--- src/rtl/pipeline_hazard_ctrl.sv ---
// Pipeline hazard controller: operand forwarding selects, load-use stall, branch flush and memory-wait freeze.
// Latency: forwarding and all control outputs are combinational from inputs and current FSM state.
// Backpressure: an outstanding data-memory access freezes the whole pipe; a load-use hit stalls IF/ID for LOAD_LAT cycles.
module pipeline_hazard_ctrl #(
  parameter int NUM_SRC  = 2,
  parameter int LOAD_LAT = 1,
  parameter int CNT_W    = 16
) (
  input  logic                   clk,
  input  logic                   rst_n,
  input  logic [NUM_SRC*5-1:0]   id_rs_addr,
  input  logic [NUM_SRC-1:0]     id_rs_used,
  input  logic [NUM_SRC*5-1:0]   ex_rs_addr,
  input  logic [4:0]             ex_rd_addr,
  input  logic                   ex_regwrite,
  input  logic                   ex_memread,
  input  logic [4:0]             mem_rd_addr,
  input  logic                   mem_regwrite,
  input  logic                   mem_memread,
  input  logic [4:0]             wb_rd_addr,
  input  logic                   wb_regwrite,
  input  logic                   ex_branch_taken,
  input  logic                   dmem_ready,
  output logic [NUM_SRC*2-1:0]   forward_sel,
  output logic                   stall_if,
  output logic                   stall_id,
  output logic                   flush_id,
  output logic                   flush_ex,
  output logic                   freeze,
  output logic [1:0]             hazard_state,
  output logic [CNT_W-1:0]       stall_cycles
);

  typedef enum logic [1:0] {
    ST_RUN      = 2'b00,
    ST_LU_STALL = 2'b01,
    ST_MEM_WAIT = 2'b10
  } state_t;

  // The detection cycle itself is the first bubble, so LU_STALL covers the remaining LOAD_LAT-1.
  localparam logic [1:0] LU_INIT  = 2'(LOAD_LAT - 1);
  localparam bit         LU_MULTI = (LOAD_LAT > 1);

  state_t     state;
  state_t     state_nxt;
  logic [1:0] lu_cnt;
  logic [1:0] lu_cnt_nxt;
  logic       lu_src_match;
  logic       lu_hit;
  logic       freeze_req;

  // Forwarding selects: EX/MEM result wins over MEM/WB; register x0 is never forwarded.
  always_comb begin
    forward_sel = '0;
    for (int i = 0; i < NUM_SRC; i++) begin
      if (mem_regwrite && (mem_rd_addr != 5'd0) && (mem_rd_addr == ex_rs_addr[5*i +: 5])) begin
        forward_sel[2*i +: 2] = 2'b10;
      end else if (wb_regwrite && (wb_rd_addr != 5'd0) && (wb_rd_addr == ex_rs_addr[5*i +: 5])) begin
        forward_sel[2*i +: 2] = 2'b01;
      end
    end
  end

  // Load-use detection: a load in EX whose destination is read by any used source slot in ID.
  always_comb begin
    lu_src_match = 1'b0;
    for (int i = 0; i < NUM_SRC; i++) begin
      if (id_rs_used[i] && (id_rs_addr[5*i +: 5] == ex_rd_addr)) begin
        lu_src_match = 1'b1;
      end
    end
    lu_hit     = ex_memread && ex_regwrite && (ex_rd_addr != 5'd0) && lu_src_match;
    freeze_req = mem_memread && !dmem_ready;
  end

  // State register and load-use bubble counter.
  always_ff @(posedge clk or negedge rst_n) begin
    if (!rst_n) begin
      state  <= ST_RUN;
      lu_cnt <= 2'd0;
    end else begin
      state  <= state_nxt;
      lu_cnt <= lu_cnt_nxt;
    end
  end

  // Next-state logic. MEM_WAIT with the access complete behaves exactly like RUN for that cycle.
  always_comb begin
    state_nxt  = state;
    lu_cnt_nxt = lu_cnt;
    case (state)
      ST_RUN, ST_MEM_WAIT: begin
        if (freeze_req) begin
          state_nxt  = ST_MEM_WAIT;
          lu_cnt_nxt = 2'd0;
        end else if (ex_branch_taken) begin
          state_nxt  = ST_RUN;
          lu_cnt_nxt = 2'd0;
        end else if (lu_hit && LU_MULTI) begin
          state_nxt  = ST_LU_STALL;
          lu_cnt_nxt = LU_INIT;
        end else begin
          state_nxt  = ST_RUN;
          lu_cnt_nxt = 2'd0;
        end
      end
      ST_LU_STALL: begin
        if (freeze_req) begin
          // Abandon the stall; the hazard is re-detected once memory completes.
          state_nxt  = ST_MEM_WAIT;
          lu_cnt_nxt = 2'd0;
        end else if (ex_branch_taken) begin
          state_nxt  = ST_RUN;
          lu_cnt_nxt = 2'd0;
        end else if (lu_cnt <= 2'd1) begin
          state_nxt  = ST_RUN;
          lu_cnt_nxt = 2'd0;
        end else begin
          lu_cnt_nxt = lu_cnt - 2'd1;
        end
      end
      default: begin
        state_nxt  = ST_RUN;
        lu_cnt_nxt = 2'd0;
      end
    endcase
  end

  // Control outputs by state with priority freeze > branch > load-use; all forced low during reset.
  always_comb begin
    stall_if = 1'b0;
    stall_id = 1'b0;
    flush_id = 1'b0;
    flush_ex = 1'b0;
    freeze   = 1'b0;
    if (rst_n) begin
      case (state)
        ST_RUN, ST_MEM_WAIT: begin
          if (freeze_req) begin
            freeze = 1'b1;
          end else if (ex_branch_taken) begin
            flush_id = 1'b1;
            flush_ex = 1'b1;
          end else if (lu_hit) begin
            stall_if = 1'b1;
            stall_id = 1'b1;
            flush_ex = 1'b1;
          end
        end
        ST_LU_STALL: begin
          if (freeze_req) begin
            freeze = 1'b1;
          end else if (ex_branch_taken) begin
            flush_id = 1'b1;
            flush_ex = 1'b1;
          end else begin
            stall_if = 1'b1;
            stall_id = 1'b1;
            flush_ex = 1'b1;
          end
        end
        default: begin
          freeze = 1'b0;
        end
      endcase
    end
  end

  assign hazard_state = state;

  // Saturating count of cycles in which the pipe is stalled or frozen.
  always_ff @(posedge clk or negedge rst_n) begin
    if (!rst_n) begin
      stall_cycles <= '0;
    end else if ((stall_id || freeze) && (stall_cycles != {CNT_W{1'b1}})) begin
      stall_cycles <= stall_cycles + CNT_W'(1);
    end
  end

endmodule

--- config.mk ---
export PLATFORM = asap7
export DESIGN_NAME = pipeline_hazard_ctrl
export DESIGN_NICKNAME = d
export VERILOG_FILES = /design/src/rtl/pipeline_hazard_ctrl.sv
export SDC_FILE = /design/constraint.sdc
export NUM_CORES = 1
export LEC_CHECK = 0
export ABC_AREA = 1
export BUFFER_PORTS_ARGS = -buffer_cell BUFx4_ASAP7_75t_R
export CORE_MARGIN = 1
export CORE_UTILIZATION = 57
export CORNER = BC
export DETAILED_ROUTE_END_ITERATION = 10
export PLACE_DENSITY_LB_ADDON = 0.12
export RECOVER_POWER = 50
export SETUP_SLACK_MARGIN = 15.0
export SLEW_MARGIN = 40
export SYNTH_ARGS = -nofsm -noshare
export SYNTH_HDL_FRONTEND = slang
export SYNTH_SLANG_ARGS = --single-unit
--- constraint.sdc ---
# times in ps, capacitances in fF
create_clock -name clk -period 320 [get_ports clk]
set_input_delay 32 -clock clk [delete_from_list [all_inputs] [get_ports clk]]
set_output_delay 32 -clock clk [all_outputs]
set_load 2 [all_outputs]
==> results of run 1 <==
sequential cells by signal, summed over array words and instances (netlist names):
| signal | count |
|---|---|
| stall_cycles | 16 |
| hazard_state | 1 |
metal layers:
metal,up-vias,routed length [um],GRT usage (%)
M1,861,-,-
M2,1122,179,16.9
M3,110,271,16.9
M4,40,53,3.16
M5,0,34,3.85
M6,0,0,0
M7,-,0,0
stage by stage:
step	setup slack, ps	hold slack, ps	std cells	utilization [%]
after floorplan	111	15.1	240	-
after global placement	90.2	37.2	357	75.6
after detailed placement	88.1	37.3	357	75.6
after CTS	89.3	7.65	362	76.7
after global routing	77.5	7.32	362	76.5
final	88.0	7.66	362	76.5
cells in the final DEF, fill, tap and decap left out:
master,netlist,routed
OR4x1,1,1
XNOR2x2,19,19
NOR2x1,24,24
NAND2x2,1,1
BUFx4,1,70
NAND3x1,5,5
OAI21x1,20,20
NAND2x1,20,20
AND3x1,9,9
AOI21x1,11,11
NOR2x2,1,1
BUFx2,3,5
AND2x2,1,1
DFFASRHQNx1,17,17
NOR3x1,12,12
BUFx12,0,1
AOI22x1,2,2
TIELOx1,1,1
OA211x2,1,1
AND4x1,1,1
NAND3x2,2,2
INVx2,4,1
XOR2x2,17,17
INVx1,36,39
OAI22x1,1,1
INVx8,1,1
AND5x1,2,2
NOR3x2,2,2
AO21x1,2,2
TIEHIx1,1,17
OR5x1,3,3
BUFx3,0,1
cells in the mapped netlist:
cell type	count
AND5x1	2
INVx2	4
NAND3x1	5
BUFx4	1
INVx1	36
NOR2x1	24
OA211x2	1
NOR3x2	2
AOI22x1	2
BUFx12f	1
INVx8	1
AND4x1	1
NOR2x2	1
AO21x1	2
XNOR2x2	19
XOR2x2	17
AND2x2	1
AOI21x1	11
OR4x1	1
OAI21x1	20
NAND2x1	20
TIEHIx1	1
BUFx2	3
TIELOx1	1
NAND2x2	1
OAI22x1	1
OR5x1	3
NAND3x2	2
DFFASRHQNx1	17
AND3x1	9
NOR3x1	12
BUFx6f	2
power breakdown:
part / switching (uW) / leakage [uW] / total, uW / internal [uW]
sequential: 23.9 / 0.00191 / 110 / 86.2
clock: 27.9 / 0.000359 / 61.7 / 33.8
combinational: 107 / 0.0210 / 224 / 117
total: 158 / 0.0233 / 395 / 237
final cells by class:
type / instances / area (um^2) / share of cell area [%]
inverter: 41 / 1.91 / 4.99
multi-input combinational: 157 / 19.8 / 51.7
clock buffer: 4 / 0.452 / 1.18
sequential: 17 / 6.44 / 16.8
tie: 18 / 0.787 / 2.06
tap: 52 / 1.52 / 3.96
timing repair buffer: 73 / 7.38 / 19.3
worst min-delay path by stage:
stage	startpoint	endpoint	slack [ps]
2_1_floorplan	rst_n	hazard_state[1]$_DFF_PN0_	15
3_3_place_gp	stall_cycles[15]$_DFFE_PN0P_	stall_cycles[15]$_DFFE_PN0P_	37
3_5_place_dp	stall_cycles[15]$_DFFE_PN0P_	stall_cycles[15]$_DFFE_PN0P_	37
4_1_cts	dmem_ready	hazard_state[1]$_DFF_PN0_	8
5_1_grt	dmem_ready	hazard_state[1]$_DFF_PN0_	7
6_report	dmem_ready	hazard_state[1]$_DFF_PN0_	8
logic make-up after synthesis:
family | Yosys count | synth area share [%]
buf+inv | 48 | 9.70
other cells | 2 | 0.300
compound gates | 37 | 14.9
simple gates | 84 | 33.2
flops | 17 | 22.1
xor+xnor | 36 | 19.8
==> out/metrics.cfg, run 1 <==
[clock_tree]
cts_setup_buffers=0
clock_tree.root_cell=BUFx2
ctsHoldBuffers=1
clock_latency_ps=34
htreeDepth=1
post_cts_resized=0
cts_buffer_depth=2
cts.clk_slew.worst_paths_ps=25
cts_tree=built
clock_sinks=17
cts_buffers=3

[timing]
final-hold-violation-count=0
finalSetupViolCount=0
skew_ps=3.11
max-slew-margin-rel_pct=57.8
finalSetupTns_ps=0
maxSlewViolCount=0
finalCriticalPeriod_ps=232
worst_slew_pin_slew_ps=135
post-route-period-util_pct=72.5
max_freq_mhz=4310
rsz0062_at_grt=no

[setup_path]
ff2ff_path_depth=8
endpoint=stall_cycles[7]$_DFFE_PN0P_
crit_start=stall_cycles[0]$_DFFE_PN0P_
crit_type=flop to flop
slowest_stage=DFFASRHQNx1
rrSetupSlack_ps=88
r2r_start=stall_cycles[0]$_DFFE_PN0P_
cpLargestDelayFamily=simple AND/OR/NAND/NOR gates
critPathRequiredTime_ps=349
cp.arrival_ps=261
cp_num_buf_inv=1
cp-start-kind=flop
cp-end-kind=flop
critical_path.cell_chain=NOR2x2 > NAND3x2 > NOR3x2 > NAND3x2 > NOR3x2 > BUFx3 > OAI21x1 > OAI21x1
cp_max_fo=14
timing.rr.end=stall_cycles[7]$_DFFE_PN0P_
path_depth=8
slowest_delay_ps=65

[run]
maxCapViolCount=0

[drt]
vias_per_cell=5.89
wire_per_inst_um=1.48
drc=0
wirelength_um=537
num_vias=2133
first_pass_iters=3
ant_nets=0
drt_iter0_drc=18

[cells_and_area]
drive_above_1_share_pct=39.7
fillers=264
final_area_um2=38.3
n_antenna_cell=0
area_growth_pct=31.3
layout.nets=357

[floorplan]
core_region_area_um2=50.0
io_pins=73
fp.dieH_um=9.15
die-width_um=9.15
die-area_um2=83.8
row_count=26
start_util_pct=58.3

[power]
cellPowerDensity_mw_per_mm2=10300
finalPower_uw=395
leakagePower_uw=0.0233
irDropWorstVdd_mv=2.21

[synth]
syn-instance-count=224
synth_top_area_share_pct=22.1
synth_cell_type_count=32
yosys_warnings=1
syn_area_um2=29.2
synth.area.top_cells=DFFASRHQNx1, XNOR2x2, XOR2x2
ys_ff_latch=17
seq_area_frac_synth_pct=22.1
yosys.area.top_type=DFFASRHQNx1
postSynthAreaPerCell_um2=0.130

[min_path]
hold_path.class=input port to flop
min_path_cells=2

[global_routing]
first_global_vias=2180
overflow=0
grt_use_total_pct=8.38
grt_max_degree=22
grt_first_pass_wirelength_um=943

[place]
post_dp_cell_area_um2=37.8
place_hpwl_um=476
routabilityCongestion=0.539
portBuffers=71

[outcome]
status=finished, final reports clean

Note: power is estimated with default switching activity, not from simulation.
==> inputs of run 2 (changes only) <==
CORE_UTILIZATION = 53   (was 57)
clock period = 241 ps   (was 320 ps; I/O delays follow)
==> run 2 against run 1 <==
  * Final cell count up 1.7%
  * Cell area up 0.65%
  * Flip-flop and latch count unchanged
  * Hold slack worse by 6.4 ps
==> out/metrics.cfg, run 2 (synthesis gave the netlist of run 1 again) <==
[clock_tree]
cts_tree=built
cts_buffers=3
clock_sinks=17
clock_tree.root_cell=BUFx2
clock_latency_ps=34
cts_buffer_depth=2
htreeDepth=1
cts.clk_slew.worst_paths_ps=22
post_cts_resized=0

[place]
routabilityCongestion=0.539
portBuffers=71
place_hpwl_um=460

[global_routing]
grt_first_pass_wirelength_um=916
grt_use_total_pct=7.92
first_global_vias=2223
grt_max_degree=22
overflow=0

[drt]
m2_length_um=173
drt_iter0_drc=14
drc=0
dr_wl_m3_um=261
wirelength_um=531
wire_per_inst_um=1.44
num_vias=2139
vias_per_cell=5.81
ant_nets=0
first_pass_iters=2
m4_wirelength_um=63

[floorplan]
start_util_pct=54.5
core_region_area_um2=53.5
row_count=27
die-area_um2=88.7
die-width_um=9.42
io_pins=73
fp.dieH_um=9.42

[timing]
finalSetupViolCount=0
finalSetupTns_ps=0
worst_slew_pin_slew_ps=67.7
final-hold-violation-count=0
finalCriticalPeriod_ps=221
rsz0062_at_grt=no
skew_ps=2.56
max_freq_mhz=4520
post-route-period-util_pct=91.7
max-slew-margin-rel_pct=78.8
maxSlewViolCount=0

[setup_path]
rrSetupSlack_ps=20
r2r_start=stall_cycles[3]$_DFFE_PN0P_
cp-start-kind=flop
cp_max_fo=14
ff2ff_path_depth=8
critPathRequiredTime_ps=271
cp-end-kind=flop
crit_type=flop to flop
cp.arrival_ps=251
timing.rr.end=stall_cycles[10]$_DFFE_PN0P_

[cells_and_area]
area_growth_pct=32.1
mostFrequentLayoutCells=BUFx4, INVx1, NOR2x1
layout_commonest_cell=BUFx4
drive_above_1_share_pct=40.4
postLayoutCoreUtil_pct=72.0
regMostFlops=stall_cycles
largest_reg_flops=16
layout.nets=361
n_antenna_cell=0

[min_path]
holdPathEnd=hazard_state[1]$_DFF_PN0_
min_path_cells=2
hold_path.class=input port to flop
worst_hold_startpoint=dmem_ready

[power]
leakagePower_uw=0.0234
irDropWorstVdd_mv=3.87
cellPowerDensity_mw_per_mm2=13200

[outcome]
status=finished, final reports clean

[run]
maxCapViolCount=0

==> run 2: cell types whose count changed in the layout (fill, tap and decap cells not counted), sizes merged <==
cell / before / now
BUF: 77 / 81
==> run 2: per-layer routing <==
metal  share of wire [%]  global-route usage [%]  vias up
M1                     -                       -      869
M2                    33                    14.9     1113
M3                    49                    16.2      120
M4                    12                    3.59       37
M5                   6.2                    3.99        0
M6                     0                       0        0
M7                     0                       0        -
==> run 2: worst max path at each step <==
stage / startpoint / to / cells past startpoint
after CTS: stall_cycles[1]$_DFFE_PN0P_ / stall_cycles[10]$_DFFE_PN0P_ / 8
after floorplan: stall_cycles[1]$_DFFE_PN0P_ / stall_cycles[10]$_DFFE_PN0P_ / 8
after global placement: stall_cycles[1]$_DFFE_PN0P_ / stall_cycles[11]$_DFFE_PN0P_ / 8
after global routing: stall_cycles[3]$_DFFE_PN0P_ / stall_cycles[10]$_DFFE_PN0P_ / 8
after detailed placement: stall_cycles[1]$_DFFE_PN0P_ / stall_cycles[2]$_DFFE_PN0P_ / 8
final: stall_cycles[3]$_DFFE_PN0P_ / stall_cycles[10]$_DFFE_PN0P_ / 8
==> run 2: final cells by class <==
cell class	count	area, um^2
inverters	41	1.91
multi-input cells	157	19.8
tie cells	18	0.787
well taps	54	1.57
fillers	305	15.0
flip-flops and latches	17	6.44
repair buffers	77	7.73
clock buffers	4	0.292
==> run 2: per-stage QoR <==
step / instance area, um^2 / power, uW / setup slack, ps / cells / hold WS, ps
after global routing: 38.5 / 524 / 13.8 / 368 / 0.165
after detailed placement: 38.2 / 452 / 25.6 / 362 / 33.6
after CTS: 38.5 / 508 / 22.8 / 367 / 0.973
after global placement: 38.2 / 450 / 28.5 / 362 / 33.1
after floorplan: 29.9 / 362 / 31.6 / 240 / 7.20
final: 38.5 / 508 / 19.9 / 368 / 1.29
==> run 2: repair_timing <==
action,CTS,global route
hold buffers,1,0
setup buffers,0,1
hold endpoints to repair,17,0
endpoints found under the setup margin,0,5
==> run 2: worst max-delay path, stage by stage, from the launching register on <==
cell,delay (ps)
DFFASRHQNx1,42
INVx1,23
NAND3x2,27
NOR3x2,18
NAND3x2,20
NOR3x2,20
BUFx3,33
OAI21x1,18
OAI21x1,10
==> run 2: report_power, final <==
part	total, uW	switching (uW)	internal (uW)
registers	142	27.1	114
clock network	57.1	34.9	22.2
logic	309	148	161
total	508	210	298
==> inputs of run 3 (changes only) <==
CELL_PAD_IN_SITES_DETAIL_PLACEMENT = 1   (was unset)
CELL_PAD_IN_SITES_GLOBAL_PLACEMENT = 2   (was unset)
CORE_UTILIZATION = 33   (was 53)
==> run 3 against run 2 <==
  * Cell area up 1.9%
  * Highest routed layer unchanged
  * Total power up 5.9%
  * Final cell count up 4.3%
  * Wire length up 15%
  * Flip-flop and latch count unchanged
  * Clock-buffer cell count unchanged
==> out/metrics.cfg, run 3 (synthesis gave the netlist of run 1 again) <==
[cells_and_area]
mostFrequentLayoutCells=BUFx4, INVx1, NOR2x1
area_growth_pct=34.6
largest_reg_flops=16
regMostFlops=stall_cycles
layout_commonest_cell=BUFx4
drive_above_1_share_pct=40.8
layout.nets=363
n_antenna_cell=0

[setup_path]
critPathRequiredTime_ps=272
crit_type=flop to flop
cp-end-kind=flop
ff2ff_path_depth=8
cp_max_fo=14
cp.arrival_ps=252
cp-start-kind=flop

[place]
portBuffers=71
dp_slack_ps=25.1
routabilityCongestion=0.525
place_hpwl_um=535

[clock_tree]
clock_latency_ps=34
clock_tree.root_cell=BUFx2
cts_tree=built
cts.clk_slew.worst_paths_ps=25
cts_buffers=3
htreeDepth=1
cts_buffer_depth=2
clock_sinks=17

[global_routing]
grt_first_pass_wirelength_um=1030
first_global_vias=2288
grt_use_total_pct=5.97
overflow=0
grt_max_degree=22

[drt]
vias_per_cell=5.49
drt_iter0_drc=42
ant_nets=0
num_vias=2109
wire_per_inst_um=1.59
wirelength_um=609
first_pass_iters=2
drc=0

[power]
leakagePower_uw=0.0237
p_clk_share_pct=15.5
seqPwrFrac_pct=26.5
p_switching_uw=215
p_comb_share_pct=58.0
cellPowerDensity_mw_per_mm2=13700
intPower_uw=322
irDropWorstVdd_mv=4.21
p_sw_share_pct=40.1

[timing]
post-route-period-util_pct=91.7
finalCriticalPeriod_ps=221
max-slew-margin-rel_pct=78.8
finalSetupViolCount=0
max_freq_mhz=4520
final-hold-violation-count=0
finalSetupTns_ps=0
setup_slack_ps=19.9
rsz0062_at_grt=no
worst_slew_pin_slew_ps=67.9
maxSlewViolCount=0
skew_ps=2.68

[outcome]
status=finished, final reports clean

[floorplan]
io_pins=73
row_count=34
core_region_area_um2=85.8
die-area_um2=130
start_util_pct=34.0
fp.dieH_um=11.4
die-width_um=11.4

[run]
maxCapViolCount=0

[min_path]
hold_path.class=input port to flop
min_path_cells=3

run 3: cell count changes in the layout (fill, tap and decap cells not counted), sizes merged:
cell  before  now
BUF       81   83
run 3: through the flow:
| step | util, % | cell area [um^2] | std cells | total power, uW | hold WS [ps] |
|---|---|---|---|---|---|
| after floorplan | - | 29.9 | 240 | 362 | 7.20 |
| after global placement | 45.1 | 38.7 | 377 | 456 | 33.1 |
| after detailed placement | 45.1 | 38.7 | 377 | 457 | 33.1 |
| after CTS | 45.8 | 39.3 | 383 | 539 | 4.04 |
| after global routing | 45.8 | 39.3 | 384 | 557 | 4.04 |
| final | 45.8 | 39.3 | 384 | 538 | 4.05 |
run 3: worst paths after layout:
path                                         startpoint                            to  slack [ps]
setup / recovery            stall_cycles[3]$_DFFE_PN0P_  stall_cycles[10]$_DFFE_PN0P_          20
hold / removal                              mem_memread     hazard_state[1]$_DFF_PN0_           4
setup reg to reg            stall_cycles[3]$_DFFE_PN0P_  stall_cycles[10]$_DFFE_PN0P_          20
hold reg to reg            stall_cycles[15]$_DFFE_PN0P_  stall_cycles[15]$_DFFE_PN0P_          39
max in group asynchronous                         rst_n  stall_cycles[14]$_DFFE_PN0P_         219
min in group asynchronous                         rst_n  stall_cycles[12]$_DFFE_PN0P_           7
run 3: power groups by stage:
stage / combinational, uW / clock (uW) / sequential [uW]
after floorplan: 218 / 0 / 144
after global placement: 308 / 0 / 148
after detailed placement: 309 / 0 / 149
after CTS: 310 / 83.3 / 146
after global routing: 327 / 86.3 / 144
final: 312 / 83.4 / 142
run 3: critical path, stage by stage (launching register included):
cell and delay [ps]:
DFFASRHQNx1 42, INVx1 23, NAND3x2 27, NOR3x2 18
NAND3x2 21, NOR3x2 20, BUFx3 34, OAI21x1 19
OAI21x1 10
run 3: what timing repair did:
action                                  in CTS  in global routing
endpoints found under the setup margin       0                  2
hold endpoints to repair                    18                  0
setup buffers                                0                  1
hold buffers                                 2                  0
resized for setup                            0                  0
run 3: area by class of cell:
| class | instances | area (um^2) |
|---|---|---|
| clock buffers | 4 | 0.452 |
| inverters | 41 | 1.91 |
| well taps | 68 | 1.98 |
| flip-flops and latches | 17 | 6.44 |
| fillers | 577 | 46.5 |
| tie cells | 18 | 0.787 |
| multi-input cells | 157 | 19.8 |
| repair buffers | 79 | 7.87 |
run 3: per-layer routing:
| metal | up-vias | wire length (um) | global-route usage [%] |
|---|---|---|---|
| M6 | 0 | 0 | 0 |
| M5 | 0 | 32 | 2.36 |
| M3 | 91 | 296 | 12.1 |
| M4 | 40 | 54 | 2.71 |
| M2 | 1105 | 226 | 12.0 |
| M7 | - | 0 | 0 |
| M1 | 873 | - | - |
